## src/rtl/mac_simd_acc_if.sv

```systemverilog
// Operand, configuration and result signals of the SIMD multiply-accumulate
// block, bundled so the block and its driver share one connection.
interface mac_simd_acc_if #(
  parameter int LANES = 2,
  parameter int ACC_W = 40,
  parameter int CNT_W = 8
);
  logic                     cfg;
  logic                     cfg_mode;
  logic [CNT_W-1:0]         cfg_len;
  logic                     in_valid;
  logic                     in_ready;
  logic [8*LANES-1:0]       in_a;
  logic [8*LANES-1:0]       in_b;
  logic                     out_valid;
  logic                     out_ready;
  logic [ACC_W*LANES-1:0]   acc_out;
  logic [LANES-1:0]         ovf;
  logic                     busy;

  modport master (
    output cfg, cfg_mode, cfg_len, in_valid, in_a, in_b, out_ready,
    input  in_ready, out_valid, acc_out, ovf, busy
  );

  modport slave (
    input  cfg, cfg_mode, cfg_len, in_valid, in_a, in_b, out_ready,
    output in_ready, out_valid, acc_out, ovf, busy
  );
endinterface

```

## src/rtl/mac_simd_acc.sv

```systemverilog
// SIMD multiply-accumulate: LANES x int8 or LANES/2 x int16 signed products
// summed into saturating per-lane accumulators over a configured number of
// beats. Three-stage datapath: operand register, product register, accumulate.
module mac_simd_acc #(
  parameter int LANES = 2,
  parameter int ACC_W = 40,
  parameter int CNT_W = 8
) (
  input  logic             clk,
  input  logic             rst_n,
  mac_simd_acc_if.slave    bus
);

  typedef enum logic [1:0] {
    IDLE  = 2'd0,
    ACC   = 2'd1,
    DRAIN = 2'd2,
    DONE  = 2'd3
  } state_t;

  state_t                   state_r;
  state_t                   state_s;
  logic                     mode_r;
  logic [CNT_W-1:0]         len_r;
  logic [CNT_W-1:0]         cnt_r;
  logic [CNT_W-1:0]         cnt_nx_s;
  logic                     drain_r;
  logic                     hs_s;
  logic                     start_s;
  logic                     last_s;
  logic [8*LANES-1:0]       op_a_r;
  logic [8*LANES-1:0]       op_b_r;
  logic                     op_vld_r;
  logic signed [31:0]       prod_s [LANES];
  logic signed [31:0]       prod_r [LANES];
  logic                     prod_vld_r;
  logic signed [ACC_W-1:0]  acc_r [LANES];
  logic [ACC_W:0]           sat_s [LANES];
  logic [LANES-1:0]         ovf_r;
  logic                     in_ready_r;
  logic                     out_valid_r;
  logic                     busy_r;
  logic [ACC_W*LANES-1:0]   acc_out_s;

  // Signed 8x8 product, sign-extended to the common 32-bit product width.
  function automatic logic signed [31:0] mul8(input logic signed [7:0] a,
                                              input logic signed [7:0] b);
    logic signed [15:0] p;
    p = 16'(a) * 16'(b);
    return {{16{p[15]}}, p};
  endfunction

  // Signed 16x16 product.
  function automatic logic signed [31:0] mul16(input logic signed [15:0] a,
                                               input logic signed [15:0] b);
    return 32'(a) * 32'(b);
  endfunction

  // Saturating add; MSB of the result flags that clipping occurred.
  function automatic logic [ACC_W:0] sat_add(input logic signed [ACC_W-1:0] acc,
                                             input logic signed [31:0] p);
    logic [ACC_W:0] sum;
    logic [ACC_W:0] res;
    sum = {acc[ACC_W-1], acc} + {{(ACC_W-31){p[31]}}, p};
    if (sum[ACC_W] != sum[ACC_W-1]) begin
      if (sum[ACC_W]) begin
        res = {1'b1, 1'b1, {(ACC_W-1){1'b0}}};
      end else begin
        res = {1'b1, 1'b0, {(ACC_W-1){1'b1}}};
      end
    end else begin
      res = {1'b0, sum[ACC_W-1:0]};
    end
    return res;
  endfunction

  assign hs_s     = bus.in_valid & in_ready_r;
  assign start_s  = (state_r == IDLE) & bus.cfg;
  assign cnt_nx_s = cnt_r + {{(CNT_W-1){1'b0}}, 1'b1};
  assign last_s   = hs_s & (cnt_nx_s == len_r);

  // Next-state decode; a zero-length run skips straight to DONE.
  always_comb begin
    state_s = state_r;
    case (state_r)
      IDLE: begin
        if (bus.cfg) begin
          if (bus.cfg_len == {CNT_W{1'b0}}) state_s = DONE;
          else                              state_s = ACC;
        end else begin
          state_s = IDLE;
        end
      end
      ACC: begin
        if (last_s) state_s = DRAIN;
        else        state_s = ACC;
      end
      DRAIN: begin
        if (drain_r) state_s = DONE;
        else         state_s = DRAIN;
      end
      DONE: begin
        if (bus.out_ready) state_s = IDLE;
        else               state_s = DONE;
      end
      default: state_s = IDLE;
    endcase
  end

  // State register and status flags registered from the next state.
  always_ff @(posedge clk or negedge rst_n) begin
    if (!rst_n) begin
      state_r     <= IDLE;
      in_ready_r  <= 1'b0;
      out_valid_r <= 1'b0;
      busy_r      <= 1'b0;
    end else begin
      state_r     <= state_s;
      in_ready_r  <= (state_s == ACC);
      out_valid_r <= (state_s == DONE);
      busy_r      <= (state_s != IDLE);
    end
  end

  // Run configuration, beat counter and the two-cycle drain timer.
  always_ff @(posedge clk or negedge rst_n) begin
    if (!rst_n) begin
      mode_r  <= 1'b0;
      len_r   <= {CNT_W{1'b0}};
      cnt_r   <= {CNT_W{1'b0}};
      drain_r <= 1'b0;
    end else begin
      if (start_s) begin
        mode_r <= bus.cfg_mode;
        len_r  <= bus.cfg_len;
        cnt_r  <= {CNT_W{1'b0}};
      end else if (hs_s) begin
        cnt_r  <= cnt_nx_s;
      end
      drain_r <= (state_r == DRAIN) ? ~drain_r : 1'b0;
    end
  end

  // Per-lane products from the registered operands in the latched mode.
  always_comb begin
    for (int i = 0; i < LANES; i++) prod_s[i] = 32'sd0;
    if (mode_r == 1'b0) begin
      for (int i = 0; i < LANES; i++)
        prod_s[i] = mul8(op_a_r[8*i +: 8], op_b_r[8*i +: 8]);
    end else begin
      for (int j = 0; j < LANES/2; j++)
        prod_s[2*j] = mul16(op_a_r[16*j +: 16], op_b_r[16*j +: 16]);
    end
  end

  // Operand and product pipeline stages; only handshaken beats carry valid.
  always_ff @(posedge clk or negedge rst_n) begin
    if (!rst_n) begin
      op_a_r     <= {(8*LANES){1'b0}};
      op_b_r     <= {(8*LANES){1'b0}};
      op_vld_r   <= 1'b0;
      prod_vld_r <= 1'b0;
      for (int i = 0; i < LANES; i++) prod_r[i] <= 32'sd0;
    end else begin
      op_vld_r   <= hs_s;
      prod_vld_r <= op_vld_r;
      if (hs_s) begin
        op_a_r <= bus.in_a;
        op_b_r <= bus.in_b;
      end
      if (op_vld_r) begin
        for (int i = 0; i < LANES; i++) prod_r[i] <= prod_s[i];
      end
    end
  end

  // Saturated sum of each accumulator with its pending product.
  always_comb begin
    for (int i = 0; i < LANES; i++) sat_s[i] = sat_add(acc_r[i], prod_r[i]);
  end

  // Accumulators and sticky overflow, cleared by an accepted cfg.
  always_ff @(posedge clk or negedge rst_n) begin
    if (!rst_n) begin
      ovf_r <= {LANES{1'b0}};
      for (int i = 0; i < LANES; i++) acc_r[i] <= {ACC_W{1'b0}};
    end else if (start_s) begin
      ovf_r <= {LANES{1'b0}};
      for (int i = 0; i < LANES; i++) acc_r[i] <= {ACC_W{1'b0}};
    end else if (prod_vld_r) begin
      for (int i = 0; i < LANES; i++) begin
        acc_r[i] <= sat_s[i][ACC_W-1:0];
        ovf_r[i] <= ovf_r[i] | sat_s[i][ACC_W];
      end
    end
  end

  // Result bus is forced to zero unless a result is being presented.
  always_comb begin
    acc_out_s = {(ACC_W*LANES){1'b0}};
    for (int i = 0; i < LANES; i++)
      acc_out_s[ACC_W*i +: ACC_W] = out_valid_r ? acc_r[i] : {ACC_W{1'b0}};
  end

  assign bus.in_ready  = in_ready_r;
  assign bus.out_valid = out_valid_r;
  assign bus.busy      = busy_r;
  assign bus.ovf       = ovf_r;
  assign bus.acc_out   = acc_out_s;

endmodule

```

## src/flat_wrapper.sv

```systemverilog
// flat-port wrapper written by rule: the top's interface ports become plain ports
module mac_simd_acc_flat 
#(
  parameter int LANES = 2,
  parameter int ACC_W = 40,
  parameter int CNT_W = 8
)
  (clk, rst_n, bus_cfg, bus_cfg_mode, bus_cfg_len, bus_in_valid, bus_in_a, bus_in_b, bus_out_ready, bus_in_ready, bus_out_valid, bus_acc_out, bus_ovf, bus_busy);
  mac_simd_acc_if #(.LANES(LANES), .ACC_W(ACC_W), .CNT_W(CNT_W)) bus_i ();
  input  logic clk;
  input  logic rst_n;
  input wire logic [$bits(bus_i.cfg)-1:0] bus_cfg;
  input wire logic [$bits(bus_i.cfg_mode)-1:0] bus_cfg_mode;
  input wire logic [$bits(bus_i.cfg_len)-1:0] bus_cfg_len;
  input wire logic [$bits(bus_i.in_valid)-1:0] bus_in_valid;
  input wire logic [$bits(bus_i.in_a)-1:0] bus_in_a;
  input wire logic [$bits(bus_i.in_b)-1:0] bus_in_b;
  input wire logic [$bits(bus_i.out_ready)-1:0] bus_out_ready;
  output wire logic [$bits(bus_i.in_ready)-1:0] bus_in_ready;
  output wire logic [$bits(bus_i.out_valid)-1:0] bus_out_valid;
  output wire logic [$bits(bus_i.acc_out)-1:0] bus_acc_out;
  output wire logic [$bits(bus_i.ovf)-1:0] bus_ovf;
  output wire logic [$bits(bus_i.busy)-1:0] bus_busy;
  assign bus_i.cfg = bus_cfg;
  assign bus_i.cfg_mode = bus_cfg_mode;
  assign bus_i.cfg_len = bus_cfg_len;
  assign bus_i.in_valid = bus_in_valid;
  assign bus_i.in_a = bus_in_a;
  assign bus_i.in_b = bus_in_b;
  assign bus_i.out_ready = bus_out_ready;
  assign bus_in_ready = bus_i.in_ready;
  assign bus_out_valid = bus_i.out_valid;
  assign bus_acc_out = bus_i.acc_out;
  assign bus_ovf = bus_i.ovf;
  assign bus_busy = bus_i.busy;
  mac_simd_acc #(.LANES(LANES), .ACC_W(ACC_W), .CNT_W(CNT_W)) u_core (.clk(clk), .rst_n(rst_n), .bus(bus_i));
endmodule
```

## config.mk

```make
export PLATFORM = asap7
export DESIGN_NAME = mac_simd_acc_flat
export DESIGN_NICKNAME = d
export VERILOG_FILES = /design/src/rtl/mac_simd_acc_if.sv /design/src/rtl/mac_simd_acc.sv /design/src/flat_wrapper.sv
export SDC_FILE = /design/constraint.sdc
export NUM_CORES = 1
export LEC_CHECK = 0
export BUFFER_PORTS_ARGS = -buffer_cell BUFx2_ASAP7_75t_R
export CAP_MARGIN = 10
export CORE_ASPECT_RATIO = 1.75
export CORE_UTILIZATION = 60
export CORNER = WC
export DETAILED_ROUTE_END_ITERATION = 10
export PLACE_DENSITY = 0.91
export REMOVE_ABC_BUFFERS = 1
export SLEW_MARGIN = 5
export SYNTH_ARGS = -nofsm -noshare
export SYNTH_HDL_FRONTEND = slang
export SYNTH_SLANG_ARGS = --single-unit
export TNS_END_PERCENT = 50
```

## constraint.sdc

```tcl
# times in ps, capacitances in fF
create_clock -name clk -period 3180 [get_ports clk]
set_input_delay 636 -clock clk [delete_from_list [all_inputs] [get_ports clk]]
set_output_delay 636 -clock clk [all_outputs]
set_load 2 [all_outputs]
```

After elaboration in Yosys (flattened, before gate mapping) --
Index checks and enable logic that the tools add are counted.
Storage, ports and cells: register bits 203, bits of input ports 46, output and inout port bits 85, word-level logic and storage cells 63
Cells by class: add/subtract/negate cells 3, multiply operators 3, equal/unequal tests 8, multiplexer cells 21, bitwise gates (word level) 6, reductions and logical operators 5
Operators with widths (count):
- two-way mux 40 bit | 4
- two-way mux 80 bit | 2
- adder 40 x 32 -> 41 bit | 2
- two-way mux 41 bit | 2
- two-way mux 32 bit | 2
- multiplier 16 x 16 -> 32 bit | 1
- multiplier 8 x 8 -> 16 bit | 2
- two-way mux 8 bit | 2
- two-way mux 2 bit | 6
- adder 8 x 1 -> 8 bit (second input constant) | 1
- == test 8 bit | 1
- logical NOT 8 bit | 1
- one-hot mux 2 bit (4 select lines) | 1
- == test 2 bit (second input constant) | 3
- nonzero test 2 bit | 3
- == test 2 x 1 -> 1 bit (second input constant) | 2
- AND 1 bit | 3
- logical NOT 2 bit | 1
- two-way mux 1 bit | 2
- inequality test 1 bit | 2
- OR 1 bit | 2
- inverter 1 bit | 1

Logic depth before layout (Yosys ltp) --
Gate-level depths: netlist of run 1.
depth after elaboration 6, gate-level depth with buffers 30, mapped depth without buffers 28

Least setup slack after synthesis of run 1 --
OpenSTA, ideal clock, no wires.
path kind register to register, start register u_core.op_a_r[1], end register u_core.prod_r[59] in the netlist's numbering, setup time 38.2 ps, data arrival time 1464.8 ps, required time 3141.8 ps, slack 1677.0 ps, cell stages (with the launch flop) 28, buffers on the path 3, clock period less this slack 1503.0 ps, path through DFFASRHQNx1 -> BUFx2 -> BUFx2 -> BUFx2 -> NOR2x1 -> FAx1 -> OR3x1 -> OA21x2 -> OAI22x1 -> AO32x1 -> XNOR2x2 -> FAx1 -> INVx1 -> FAx1 -> OR5x1 -> OR2x2 -> INVx1 -> FAx1 -> OA211x2 -> AO32x1 -> OA21x2 -> OA211x2 -> OA211x2 -> OA211x2 -> OAI21x1 -> XNOR2x2 -> OA21x2 -> AOI21x1
Between the ends: longest elaborated chain between the ends 2, elaborated cells on any way between the ends 3, classes of those cells mul (2); mux (1)
Ends and longest elaborated chain:
- start: declaration | line mac_simd_acc.sv:31 | logic [8*LANES-1:0] op_a_r;
- start signal: assignment | line mac_simd_acc.sv:159 | op_a_r <= {(8*LANES){1'b0}};
- start signal: assignment | line mac_simd_acc.sv:168 | op_a_r <= bus.in_a;
- multiplier 16 x 16 -> 32 bit / multiplier 8 x 8 -> 16 bit (equally long branches) | line mac_simd_acc.sv:56, mac_simd_acc.sv:49
- two-way mux 32 bit * | line mac_simd_acc.sv:147 | if (mode_r == 1'b0) begin
- end: declaration | line mac_simd_acc.sv:35 | logic signed [31:0] prod_r [LANES];
Every way passes the cells marked *; elsewhere a longest branch is shown, timed or not. A chain may end at the register's enable or synchronous reset.

Worst setup path after layout of run 1 --
start register u_core.op_b_r[2], end register u_core.prod_r[59] in the netlist's numbering
Between the ends: longest elaborated chain between the ends 2, elaborated cells on any way between the ends 3, classes of those cells mul (2); mux (1)
Ends and longest elaborated chain:
- start: declaration | line mac_simd_acc.sv:32 | logic [8*LANES-1:0] op_b_r;
- start signal: assignment | line mac_simd_acc.sv:160 | op_b_r <= {(8*LANES){1'b0}};
- start signal: assignment | line mac_simd_acc.sv:169 | op_b_r <= bus.in_b;
- multiplier 16 x 16 -> 32 bit / multiplier 8 x 8 -> 16 bit (equally long branches) | line mac_simd_acc.sv:56, mac_simd_acc.sv:49
- two-way mux 32 bit * | line mac_simd_acc.sv:147
Marked as above.

==> impl.org, run 1 <==
** STA
- PnR worst setup slack :: 1566 ps
- Setup violations remaining at the end of the flow were counted as 0.
- Final-report max-slew violation count :: 0
- F_max :: 620 MHz
- In the finished design, the share of the clock period the worst path needs comes to 0.507.
- Across the routed clock network, the largest skew measured is 13.9 ps.
- Setup repair after global routing left no endpoint under its margin.
- Worst slew margin relative to its limit :: 0.169
- Total Negative Setup Slacks :: 0 ps
- Final Critical Period :: 1614 ps
- Worst Tran Pin Value :: 266 ps
- Hold violation count in the final report :: 0

** Synthesis
- The biggest area contributor in the post-synthesis netlist is DFFASRHQNx1.
- In this run, synthesis produced a sequential element count of 187.
- Top cell types by occurrence after synthesis :: 597 x INVx1, 403 x NOR2x1, 300 x FAx1
- Ranked by total cell area, the synthesized netlist is headed by DFFASRHQNx1 18%, FAx1 16%, NOR2x1 8.9%.
- Counting every instance in the synthesized netlist gives 3,319.
- Portion of the post-synthesis area used by sequential elements :: 0.180
- Distinct cells, synth :: 37
- The share of synthesized area in the top cell type comes to 0.180.
- Cell area after synthesis :: 394 sq um
- By instance count, the leading cell after synthesis is INVx1.
- Post-synthesis async set-or-reset flop share :: 1.00
- After synthesis, the mean cell area works out to 0.119 sq um.
- Number of warnings printed during yosys synthesis :: 1
- Among all flip-flop cells after synthesis, the most frequent one is DFFASRHQNx1.

** Setup path
- CP startpoint kind :: register
- STA classifies the critical path endpoint as a register.
- WP data required :: 3262 ps
- Along the worst path, the maximum fanout reaches 27.
- Arrival time reported for the critical path endpoint :: 1696 ps
- The critical path is of the reg2reg type.

** Route
- Dividing the detail-routed wire length by the instance count gives 2.17 um.
- Once detail routing completed, the nets flagged for antenna violations numbered 0.
- Length of the first detailed-routing pass in iterations :: 4
- The detailed router put a total of 2180 um of wire on M2.
- Drc violations :: 0
- The routed design has 8130 um of wire.
- Summed over all nets, wire length on M4 after detailed routing comes to 810 um.
- After detailed routing, the number of vias per cell comes to 7.41.
- Overall via count from detail_route :: 27,681
- The detailed router finished its first iteration with 664 violations.
- In the detailed route, the total length drawn on M3 is 4840 um.

** Clocking
- Deepest level of the CTS H-tree :: 4
- Clock network latency to the later pin of the worst-skew pair :: 124 ps
- The longest clock path from root to sink contains 2 buffers.
- The clock drives 187 sinks.
- TritonCTS built the clock tree.
- Total clock buffers created by CTS :: 17
- For this design, the CTS-stage hold fixing added 0 buffers.
- Gates resized during post-CTS repair numbered 0.
- Count of buffers added by post-CTS timing repair for setup :: 0
- Clock-pin slew was measured on the worst setup and hold paths at 23 ps.
- The cell sitting at the root of the clock tree is a BUFx8.

** Outcome
- Result of the run :: complete, no violations

** Floorplan
- I/O pin total :: 131
- The die covers 767 sq um.
- Standard-cell rows :: 125
- The core region is 652 sq um.
- The die is 35.9 um tall.
- Width of the die :: 21.4 um
- Initial cell density of the core :: 0.604

** Hold path
- Min-delay worst type :: reg2reg

** Layout
- 0 antenna diodes ended up in the layout.
- Area growth from synthesis to layout :: 5.23%
- Counting the fill cells in the layout gives 3,114.
- Area of all placed cells without fillers :: 415 sq um
- Fraction of layout instances using a drive strength above 1 :: 0.307
- # nets final :: 3,821

** Flow run
- The tool flagged a number of max-cap violations equal to 0.

** Place
- Buffers placed on the I/O ports in this run total 130.
- The HPWL after detailed placement is 6660 um.
- Post-place instance area :: 406 sq um
- GPL Wtd Cong :: 0.617
- Before CTS, the worst setup slack after placement is 1586 ps.

** Global route
- The first global-routing pass estimated 13,000 um of wire.
- Number of global-route vias before repair :: 26,823
- GR Util All Layers :: 0.130
- Summed over all layers, the global routing overflow is 0.
- Entering global routing, the biggest net connects 68 pins.
-- worst paths after layout --
path | slack [ps] | to | cells past startpoint | startpoint
max in group asynchronous | 2386 | u_core.acc_r[41] | 3 | rst_n
min in group asynchronous | 518 | u_core.acc_r[20] | 1 | rst_n
max | 1566 | u_core.prod_r[59] | 21 | u_core.op_b_r[2]
max reg2reg | 1566 | u_core.prod_r[59] | 21 | u_core.op_b_r[2]
min | 93 | u_core.bus.ovf[1] | 1 | u_core.bus.ovf[1]
min reg2reg | 93 | u_core.bus.ovf[1] | 1 | u_core.bus.ovf[1]
-- worst max-delay path: stages (launching register included) --
cell,delay [ps]
DFFASRHQNx1,80
BUFx2,113
NOR2x1,82
FAx1,191
OR3x1,89
NOR2x1,33
FAx1,64
BUFx2,54
INVx1,43
AND4x1,58
OR2x2,35
FAx1,204
OA211x2,86
AO32x1,57
OA21x2,48
OA211x2,57
OA211x2,58
OA211x2,62
OAI21x1,33
XNOR2x2,60
OA21x2,38
AOI21x1,18
-- flip-flops by register name (all words and copies together) (netlist names) --
signal and cells:
u_core.mode_r 1, u_core.bus.busy 1, u_core.op_b_r 16, u_core.op_a_r 16
u_core.acc_r 80, u_core.cnt_r 8, u_core.prod_vld_r 1, u_core.state_r 2
u_core.bus.ovf 2, u_core.len_r 8, u_core.bus.in_ready 1, u_core.prod_r 48
u_core.drain_r 1, u_core.op_vld_r 1, u_core.bus.out_valid 1
-- routing by layer --
metal | global-route usage | vias up | part of all wire
M1 | - | 9925 | -
M2 | 0.242 | 15590 | 0.27
M3 | 0.322 | 1937 | 0.59
M4 | 0.0221 | 229 | 0.10
M5 | 0.0350 | 0 | 0.037
M6 | 0 | 0 | 0
M7 | 0 | - | 0
-- per-stage QoR --
step           hold WS (ps)   util  instances
2_1_floorplan          81.6      -       3268
3_3_place_gp           90.6  0.622       3706
3_5_place_dp           91.5  0.622       3706
4_1_cts                91.3  0.636       3738
5_1_grt                94.8  0.636       3738
6_report               93.2  0.636       3738
-- cell families after synthesis --
| group | count (synthesis) | share of synthesized area |
|---|---|---|
| adder cells (fa/ha/maj) | 409 | 0.192 |
| other | 1 | 0.000111 |
| XOR/XNOR | 334 | 0.136 |
| flip-flops | 187 | 0.180 |
| buffers and inverters | 834 | 0.111 |
| AND/OR/NAND/NOR | 1034 | 0.236 |
| AO/OA/AOI/OAI | 520 | 0.146 |
-- cell type report --
| cell class | count | area [sq um] | area share |
|---|---|---|---|
| multi-input cells | 2297 | 280 | 0.674 |
| clock buffers | 19 | 5.58 | 0.0135 |
| well taps | 250 | 7.29 | 0.0176 |
| repair buffers | 188 | 14.0 | 0.0339 |
| flip-flops and latches | 187 | 70.9 | 0.171 |
| tie cells | 187 | 8.18 | 0.0197 |
| inverters | 597 | 26.1 | 0.0630 |
| clock inverters | 13 | 2.99 | 0.00721 |
-- cells in the final DEF (no fill, tap or decap), drive strengths merged, types with 47 or more instances in the layout --
master and count:
NOR2 403, BUF 207, FA 300, OAI21 54, DFFASRHQN 187, XOR2 130
OR3 117, TIEHI 187, INV 603, NAND2 93, AND3 109, MAJ 109
XNOR2 204, OA21 120, AO21 158, AND2 104, OA211 47, OR2 116
Power of run 1 is left out: the tool's default activity adds up to more than one toggle a clock period on the data nets, which glitch-free logic cannot reach.
==> run 2: changes to the inputs <==
==> constraint.sdc (replaced) <==
# times in ps, capacitances in fF
create_clock -name clk -period 1640 [get_ports clk]
set_input_delay 328 -clock clk [delete_from_list [all_inputs] [get_ports clk]]
set_output_delay 328 -clock clk [all_outputs]
set_load 2 [all_outputs]
==> run 2 against run 1 <==
Die area unchanged; setup slack got worse by 1500 ps; first-iteration DRC count increased by 4.2%; sequential share of layout area about the same; critical endpoint unchanged; largest cell class unchanged; highest routed layer unchanged.
==> impl.org, run 2 (synthesis gave the netlist of run 1 again) <==
** Global route
- The global-route wire length before repair was 13,200 um (+1.4%).
- Number of global-route vias before repair :: 26,923 (+0.37%)
- The aggregate global-route resource usage came to 0.132 (+0.00191).
- Maximum number of pins on one net before global-route repair :: 68 (unchanged)
- Total congestion overflow after global routing :: 0 (unchanged)

** Floorplan
- Standard-cell rows :: 125 (unchanged)
- The initial cell density of the core is 0.604 (unchanged).
- DIE HEIGHT :: 35.9 um (unchanged)
- The overall die width came to 21.4 um (unchanged).
- Die Area :: 767 sq um (unchanged)
- Area of the placeable core :: 652 sq um (unchanged)
- The number of ports placed on the die boundary came to 131 (unchanged).

** Flow run
- Number of maximum-capacitance violations :: 0 (unchanged)

** STA
- The final max-slew violation count is 0 (unchanged).
- Total Negative Setup Slacks :: 0 ps (unchanged)
- Final setup skew :: 16.8 ps (+2.90 ps)
- RSZ-0062 raised after global routing :: false
- The final setup violation count was 0 (unchanged).
- Worst Tran Pin Value :: 271 ps (+5.27 ps)
- Final critical-path share of the clock period :: 0.937 (+0.430)
- The minimum clock period was 1537 ps (-76.1 ps).
- Hold violation count in the final report :: 0 (unchanged)
- Worst slew margin relative to its limit :: 0.153 (-0.0165)
- The top achievable clock speed came to 650 MHz (+5.0%).

** Layout
- # nets final :: 3,831 (+0.26%)
- Top library cells by usage in the layout, fill and taps aside :: 595 x INVx1, 403 x NOR2x1, 300 x FAx1, 204 x XNOR2x2
- Most common cell after layout, fill and taps aside :: INVx1
- Registers with the highest flip-flop counts :: u_core.acc_r (80), u_core.prod_r (48)
- Flip-flop count of the largest register, all copies and words added :: 80 (unchanged)
- More flip-flops sit in one register than any other, and that register is u_core.acc_r.
- From synthesis to final layout, the design area changed by 5.37%.
- Fraction of layout instances using a drive strength above 1 :: 0.309 (+0.00178)
- Antenna diodes :: 0 (unchanged)

** Route
- WL M2 :: 2160 um (-0.82%)
- Routed vias/inst :: 7.41 (about the same)
- The M3 wirelength from detailed routing was 4880 um (+0.91%).
- The final antenna-violating net count is 0 (unchanged).
- The first-pass iteration count of the detailed router came to 4 (unchanged).
- Sum of routed wire length over all layers :: 8230 um (+1.3%)
- Sum of M4 wire segment lengths after detailed routing :: 849 um (+4.8%)
- Overall via count from detail_route :: 27,774 (+0.34%)
- Routed WL per cell :: 2.20 um (+1.1%)
- Drc violations :: 0 (unchanged)
- The initial detailed-routing violation count was 692 (+4.2%).

** Hold path
- The tightest min-delay check is of the reg2reg type.

** Setup path
- CP startpoint kind :: register
- The critical path is of the reg2reg type.
- Buffering stage count on the worst path with inverters included :: 2 (-1)
- The cell that appears most often on the critical path is OA211x2.
- Critical path endpoint category :: register
- The biggest fanout along the worst timing path was 26 (-3.7%).
- WP data required :: 1718 ps (-1544 ps)
- The critical path's largest stage delay is 209 ps (+5 ps).
- Slowest stage cell, crit path :: FAx1
- Cell class contributing the biggest share of worst-path delay :: compound AO/OA/AOI/OAI gates
- Ordered list of cells on the worst path :: BUFx3 -> OR2x2 -> FAx1 -> XNOR2x2 -> XNOR2x2 -> NOR2x1 -> FAx1 -> BUFx2 -> OR2x2 -> AOI21x1 -> OR2x2 -> FAx1 -> OA211x2 -> AO32x1 -> OA21x2 -> OA211x2 -> OA211x2 -> OA211x2 -> OAI21x1 -> XNOR2x2 -> OA21x2 -> AOI21x1
- The data arrival at the endpoint of the critical path is 1615 ps (-81 ps).

** Clocking
- CTS tree :: built
- The total number of H-tree levels was 4 (unchanged).
- Hold-fix buffers at CTS :: 0 (unchanged)
- The setup fix buffers added after clock tree synthesis was 0 (unchanged).
- The number of buffers created by CTS came to 17 (unchanged).
- The post-CTS clock slew at the launch and capture registers of the worst setup and hold paths is 24 ps (about the same).
- The tree is rooted in a BUFx8.
- The total of cells resized after clock tree synthesis came to 0 (unchanged).
- The clock network latency to the later pin of the worst-skew pair came to 126 ps (+2 ps).
- The largest buffer count on any clock path was 2 (unchanged).
- TritonCTS Sinks :: 187 (unchanged)

** Place
- GPL Wtd Cong :: 0.623 (+0.99%)
- The estimated wirelength of the detail-placed design is 6830 um (+2.5%).
- I/O Buffers :: 130 (unchanged)

** Outcome
- The flow ran to the end, and the final reports show no timing, DRC or antenna violations.
-- run 2: stage by stage --
stage / area (sq um) / setup WS [ps] / std cells / hold slack, ps / utilization
2_1_floorplan: 385 / -203 / 3268 / 81.6 / -
4_1_cts: 415 / 115 / 3747 / 91.8 / 0.636
6_report: 415 / 103 / 3747 / 92.0 / 0.636
3_3_place_gp: 407 / 158 / 3716 / 90.9 / 0.624
5_1_grt: 415 / 64.5 / 3747 / 97.6 / 0.636
3_5_place_dp: 407 / 131 / 3716 / 91.9 / 0.624
-- run 2: per-layer routing --
metal  global-route usage  up-vias  share of wire
M1                      -     9939              -
M2                  0.245    15556           0.26
M3                  0.324     2046           0.59
M4                 0.0238      233           0.10
M5                 0.0390        0          0.041
M6                      0        0              0
M7                      0        -              0
-- run 2: final timing paths --
kind	from	endpoint	slack [ps]	depth (start not counted)
max	u_core.op_b_r[2]	u_core.prod_r[59]	103	22
min	u_core.bus.ovf[1]	u_core.bus.ovf[1]	92	1
max reg2reg	u_core.op_b_r[2]	u_core.prod_r[59]	103	22
min reg2reg	u_core.bus.ovf[1]	u_core.bus.ovf[1]	92	1
max in group asynchronous	rst_n	u_core.cnt_r[7]	1193	2
min in group asynchronous	rst_n	u_core.bus.busy	214	1
-- run 2: area by class of cell --
cell class / count / area [sq um]
repair buffers: 198 / 15.0
tie cells: 187 / 8.18
multi-input cells: 2297 / 280
clock buffers: 17 / 5.31
clock inverters: 14 / 2.89
well taps: 250 / 7.29
inverters: 597 / 26.1
fillers: 3071 / 237
flip-flops and latches: 187 / 70.9
Power of run 2 is left out for the same reason.
==> run 3: changes to the inputs <==
--- a/config.mk
+++ b/config.mk
@@ -5,13 +5,14 @@
 export SDC_FILE = /design/constraint.sdc
 export NUM_CORES = 1
 export LEC_CHECK = 0
+export ABC_CLOCK_PERIOD_IN_PS = 1640
 export BUFFER_PORTS_ARGS = -buffer_cell BUFx2_ASAP7_75t_R
 export CAP_MARGIN = 10
 export CORE_ASPECT_RATIO = 1.75
-export CORE_UTILIZATION = 60
+export CORE_UTILIZATION = 64
 export CORNER = WC
 export DETAILED_ROUTE_END_ITERATION = 10
-export PLACE_DENSITY = 0.91
+export PLACE_DENSITY = 0.95
 export REMOVE_ABC_BUFFERS = 1
 export SLEW_MARGIN = 5
 export SYNTH_ARGS = -nofsm -noshare
==> run 3 against run 2 <==
Flip-flop and latch count is the same; cell count is 0.24% lower; count of clock-buffer cells in the layout is 4 higher; final area is 0.14% lower; via count grew 2.0%; critical endpoint unchanged; highest routed layer unchanged.
==> impl.org, run 3 (synthesis gave the netlist of run 1 again) <==
** Layout
- Fraction of layout instances using a drive strength above 1 :: 0.308 (about the same)
- The finished layout cell area came to 415 sq um (-0.14%).
- The number of flip-flops in the largest register was 80 (unchanged).
- In the final layout, the registers with the most flip-flops are u_core.acc_r (80), u_core.prod_r (48).
- Relative to the synthesized area, the layout overhead comes to 5.22%.
- The number of fillers in the final layout came to 2,674 (-13%).
- The count of nets after finishing is 3,829 (-0.052%).
- Leaving out fill and tap cells, the most frequent cell in the layout is INVx1.
- Register containing the most flip-flops in the final layout :: u_core.acc_r
- The share of the core filled with cells is 0.679 (+0.0429).
- Top library cells by usage in the layout, fill and taps aside :: 595 x INVx1, 403 x NOR2x1, 300 x FAx1, 204 x XNOR2x2
- Antenna diodes :: 0 (unchanged)

** Route
- Routed vias/inst :: 7.58 (+2.2%)
- DRC violation total after the first TritonRoute iteration :: 699 (+1.0%)
- WL M2 :: 2150 um (-0.79%)
- The final antenna-violating net count was 0 (unchanged).
- Length of the first detailed-routing pass in iterations :: 6 (+2)
- Sum of routed wire length over all layers :: 8460 um (+2.8%)
- Overall via count from detail_route :: 28,323 (+2.0%)
- Drc violations :: 0 (unchanged)
- The detail-routed net length per standard cell came to 2.26 um (+3.0%).
- The M3 wirelength from detailed routing is 4950 um (+1.4%).
- Sum of M4 wire segment lengths after detailed routing :: 879 um (+3.5%)

** Clocking
- The largest buffer count on any clock path was 2 (unchanged).
- The post-CTS clock slew at the launch and capture registers of the worst setup and hold paths is 28 ps (+4 ps).
- The tree is rooted in a BUFx8.
- Hold-fix buffers at CTS :: 0 (unchanged)
- The setup fix buffers added after clock tree synthesis was 0 (unchanged).
- The total number of H-tree levels came to 4 (unchanged).
- TritonCTS Sinks :: 187 (unchanged)
- The total of cells resized after clock tree synthesis is 0 (unchanged).
- The number of buffers created by CTS was 17 (unchanged).
- The clock network latency to the later pin of the worst-skew pair is 124 ps (-2 ps).
- CTS tree :: built

** Floorplan
- Initial cell density of the core :: 0.646 (+0.0416)
- Width of the die :: 20.8 um (-2.9%)
- The y dimension of the die came to 34.8 um (-3.0%).
- The die footprint is 723 sq um (-5.8%).
- The number of placement rows was 121 (-3.2%).
- I/O pin total :: 131 (unchanged)
- The area of the core region is 610 sq um (-6.4%).

** Setup path
- Setup slack of the most critical reg-to-reg path :: 84 ps (-19 ps)
- Critical path endpoint category :: register
- In this run the critical register-to-register path is launched from u_core.op_b_r[5].
- In this design, the critical path's most frequently occurring cell is OA211x2.
- The required time reported for the critical path endpoint was 1720 ps (+2 ps).
- FF-to-FF End :: u_core.prod_r[59]
- The data arrival at the endpoint of the critical path was 1636 ps (+21 ps).
- Delay of the slowest cell on the worst path :: 206 ps (-4 ps)
- The setup path with the least slack is of type reg2reg.
- The slowest stage of the critical path belongs to the cell FAx1.
- Ordered list of cells on the worst path :: NOR2x1 -> XNOR2x2 -> XNOR2x2 -> FAx1 -> INVx1 -> AND3x1 -> FAx1 -> XOR2x2 -> FAx1 -> OA211x2 -> AO32x1 -> OA21x2 -> OA211x2 -> OA211x2 -> OA211x2 -> OAI21x1 -> XNOR2x2 -> OA21x2 -> AOI21x1
- The biggest fanout along the worst timing path is 14 (-46%).
- CP startpoint kind :: register
- The path depth of the worst reg2reg path is 19 (-14%).

** Outcome
- Result of the run :: complete, no violations

** Hold path
- The path class of the tightest hold or removal check is reg2reg.
- Worst min-delay path startpoint :: u_core.bus.ovf[1]
- Cells on Worst Hold Path :: 1 (unchanged)
- Sink of the worst hold path :: u_core.bus.ovf[1]

** STA
- The minimum clock period was 1556 ps (+18.6 ps).
- Number of failing setup endpoints in the final timing report :: 0 (unchanged)
- The least setup slack across all paths after layout was 84.0 ps (-18.6 ps).
- The top achievable clock speed is 643 MHz (-1.2%).
- RSZ-0062 raised after global routing :: false
- The final max-slew violation count is 0 (unchanged).
- The transition time at the pin with the least slew margin is 264 ps (-6.91 ps).
- Total Negative Setup Slacks :: 0 ps (unchanged)
- Worst slew margin relative to its limit :: 0.174 (+0.0216)
- The final cycle utilization of the critical path came to 0.949 (+0.0113).
- The worst-case clock skew was 13.6 ps (-3.13 ps).
- The number of hold violations in the final report was 0 (unchanged).

** Global route
- Number of global-route vias before repair :: 27,597 (+2.5%)
- GR Util All Layers :: 0.143 (+0.0110)
- The global route total overflow was 0 (unchanged).
- The pin count of the biggest net entering global routing was 73 (+7.4%).
- First-pass GRT wire length :: 13,500 um (+2.6%)

** Place
- The estimated wirelength of the detail-placed design is 6940 um (+1.6%).
- The count of input and output buffers is 130 (unchanged).
- GPL Wtd Cong :: 0.623 (-0.11%)
- Worst slack after detailed placement :: 128 ps (-3.03 ps)
- Post-place instance area :: 407 sq um (about the same)

** Flow run
- The number of violations of the max-capacitance limit came to 0 (unchanged).
run 3: final cells by class:
cell class | count | area [sq um] | area share
sequential | 187 | 70.9 | 0.171
clock buffer | 21 | 6.01 | 0.0145
timing repair buffer | 196 | 14.8 | 0.0357
inverter | 597 | 26.1 | 0.0631
multi-input combinational | 2297 | 280 | 0.674
tap | 242 | 7.06 | 0.0170
tie | 187 | 8.18 | 0.0197
clock inverter | 11 | 2.01 | 0.00485
run 3: worst max path at each step:
stage | startpoint | to | slack (ps) | depth (start not counted)
global placement | u_core.op_b_r[5] | u_core.prod_r[59] | 161 | 19
detailed placement | u_core.op_b_r[5] | u_core.prod_r[59] | 128 | 19
global route | u_core.op_b_r[5] | u_core.prod_r[59] | 38 | 19
finish | u_core.op_b_r[5] | u_core.prod_r[59] | 84 | 19
CTS | u_core.op_b_r[5] | u_core.prod_r[59] | 89 | 19
floorplan | u_core.op_b_r[1] | u_core.prod_r[59] | -203 | 20
run 3: layer usage:
metal	up-vias	share of wire	GRT usage
M7	-	0	0
M6	0	0	0
M4	345	0.10	0.0255
M3	2234	0.58	0.346
M1	9938	-	-
M2	15806	0.25	0.260
M5	0	0.057	0.0570
run 3: through the flow:
step / hold slack (ps) / cells
finish: 95.8 / 3738
global route: 96.4 / 3738
CTS: 93.6 / 3738
detailed placement: 93.8 / 3706
global placement: 89.6 / 3706
floorplan: 81.6 / 3268
run 3: critical path, delay by kind of cell (launching register included):
family	cells	cell delay [ps]
flops	1	179
compound gates	9	454
simple gates	2	132
xor+xnor	4	259
buf+inv	1	60
fa+ha+maj	3	424
Power of run 3 is left out for the same reason.
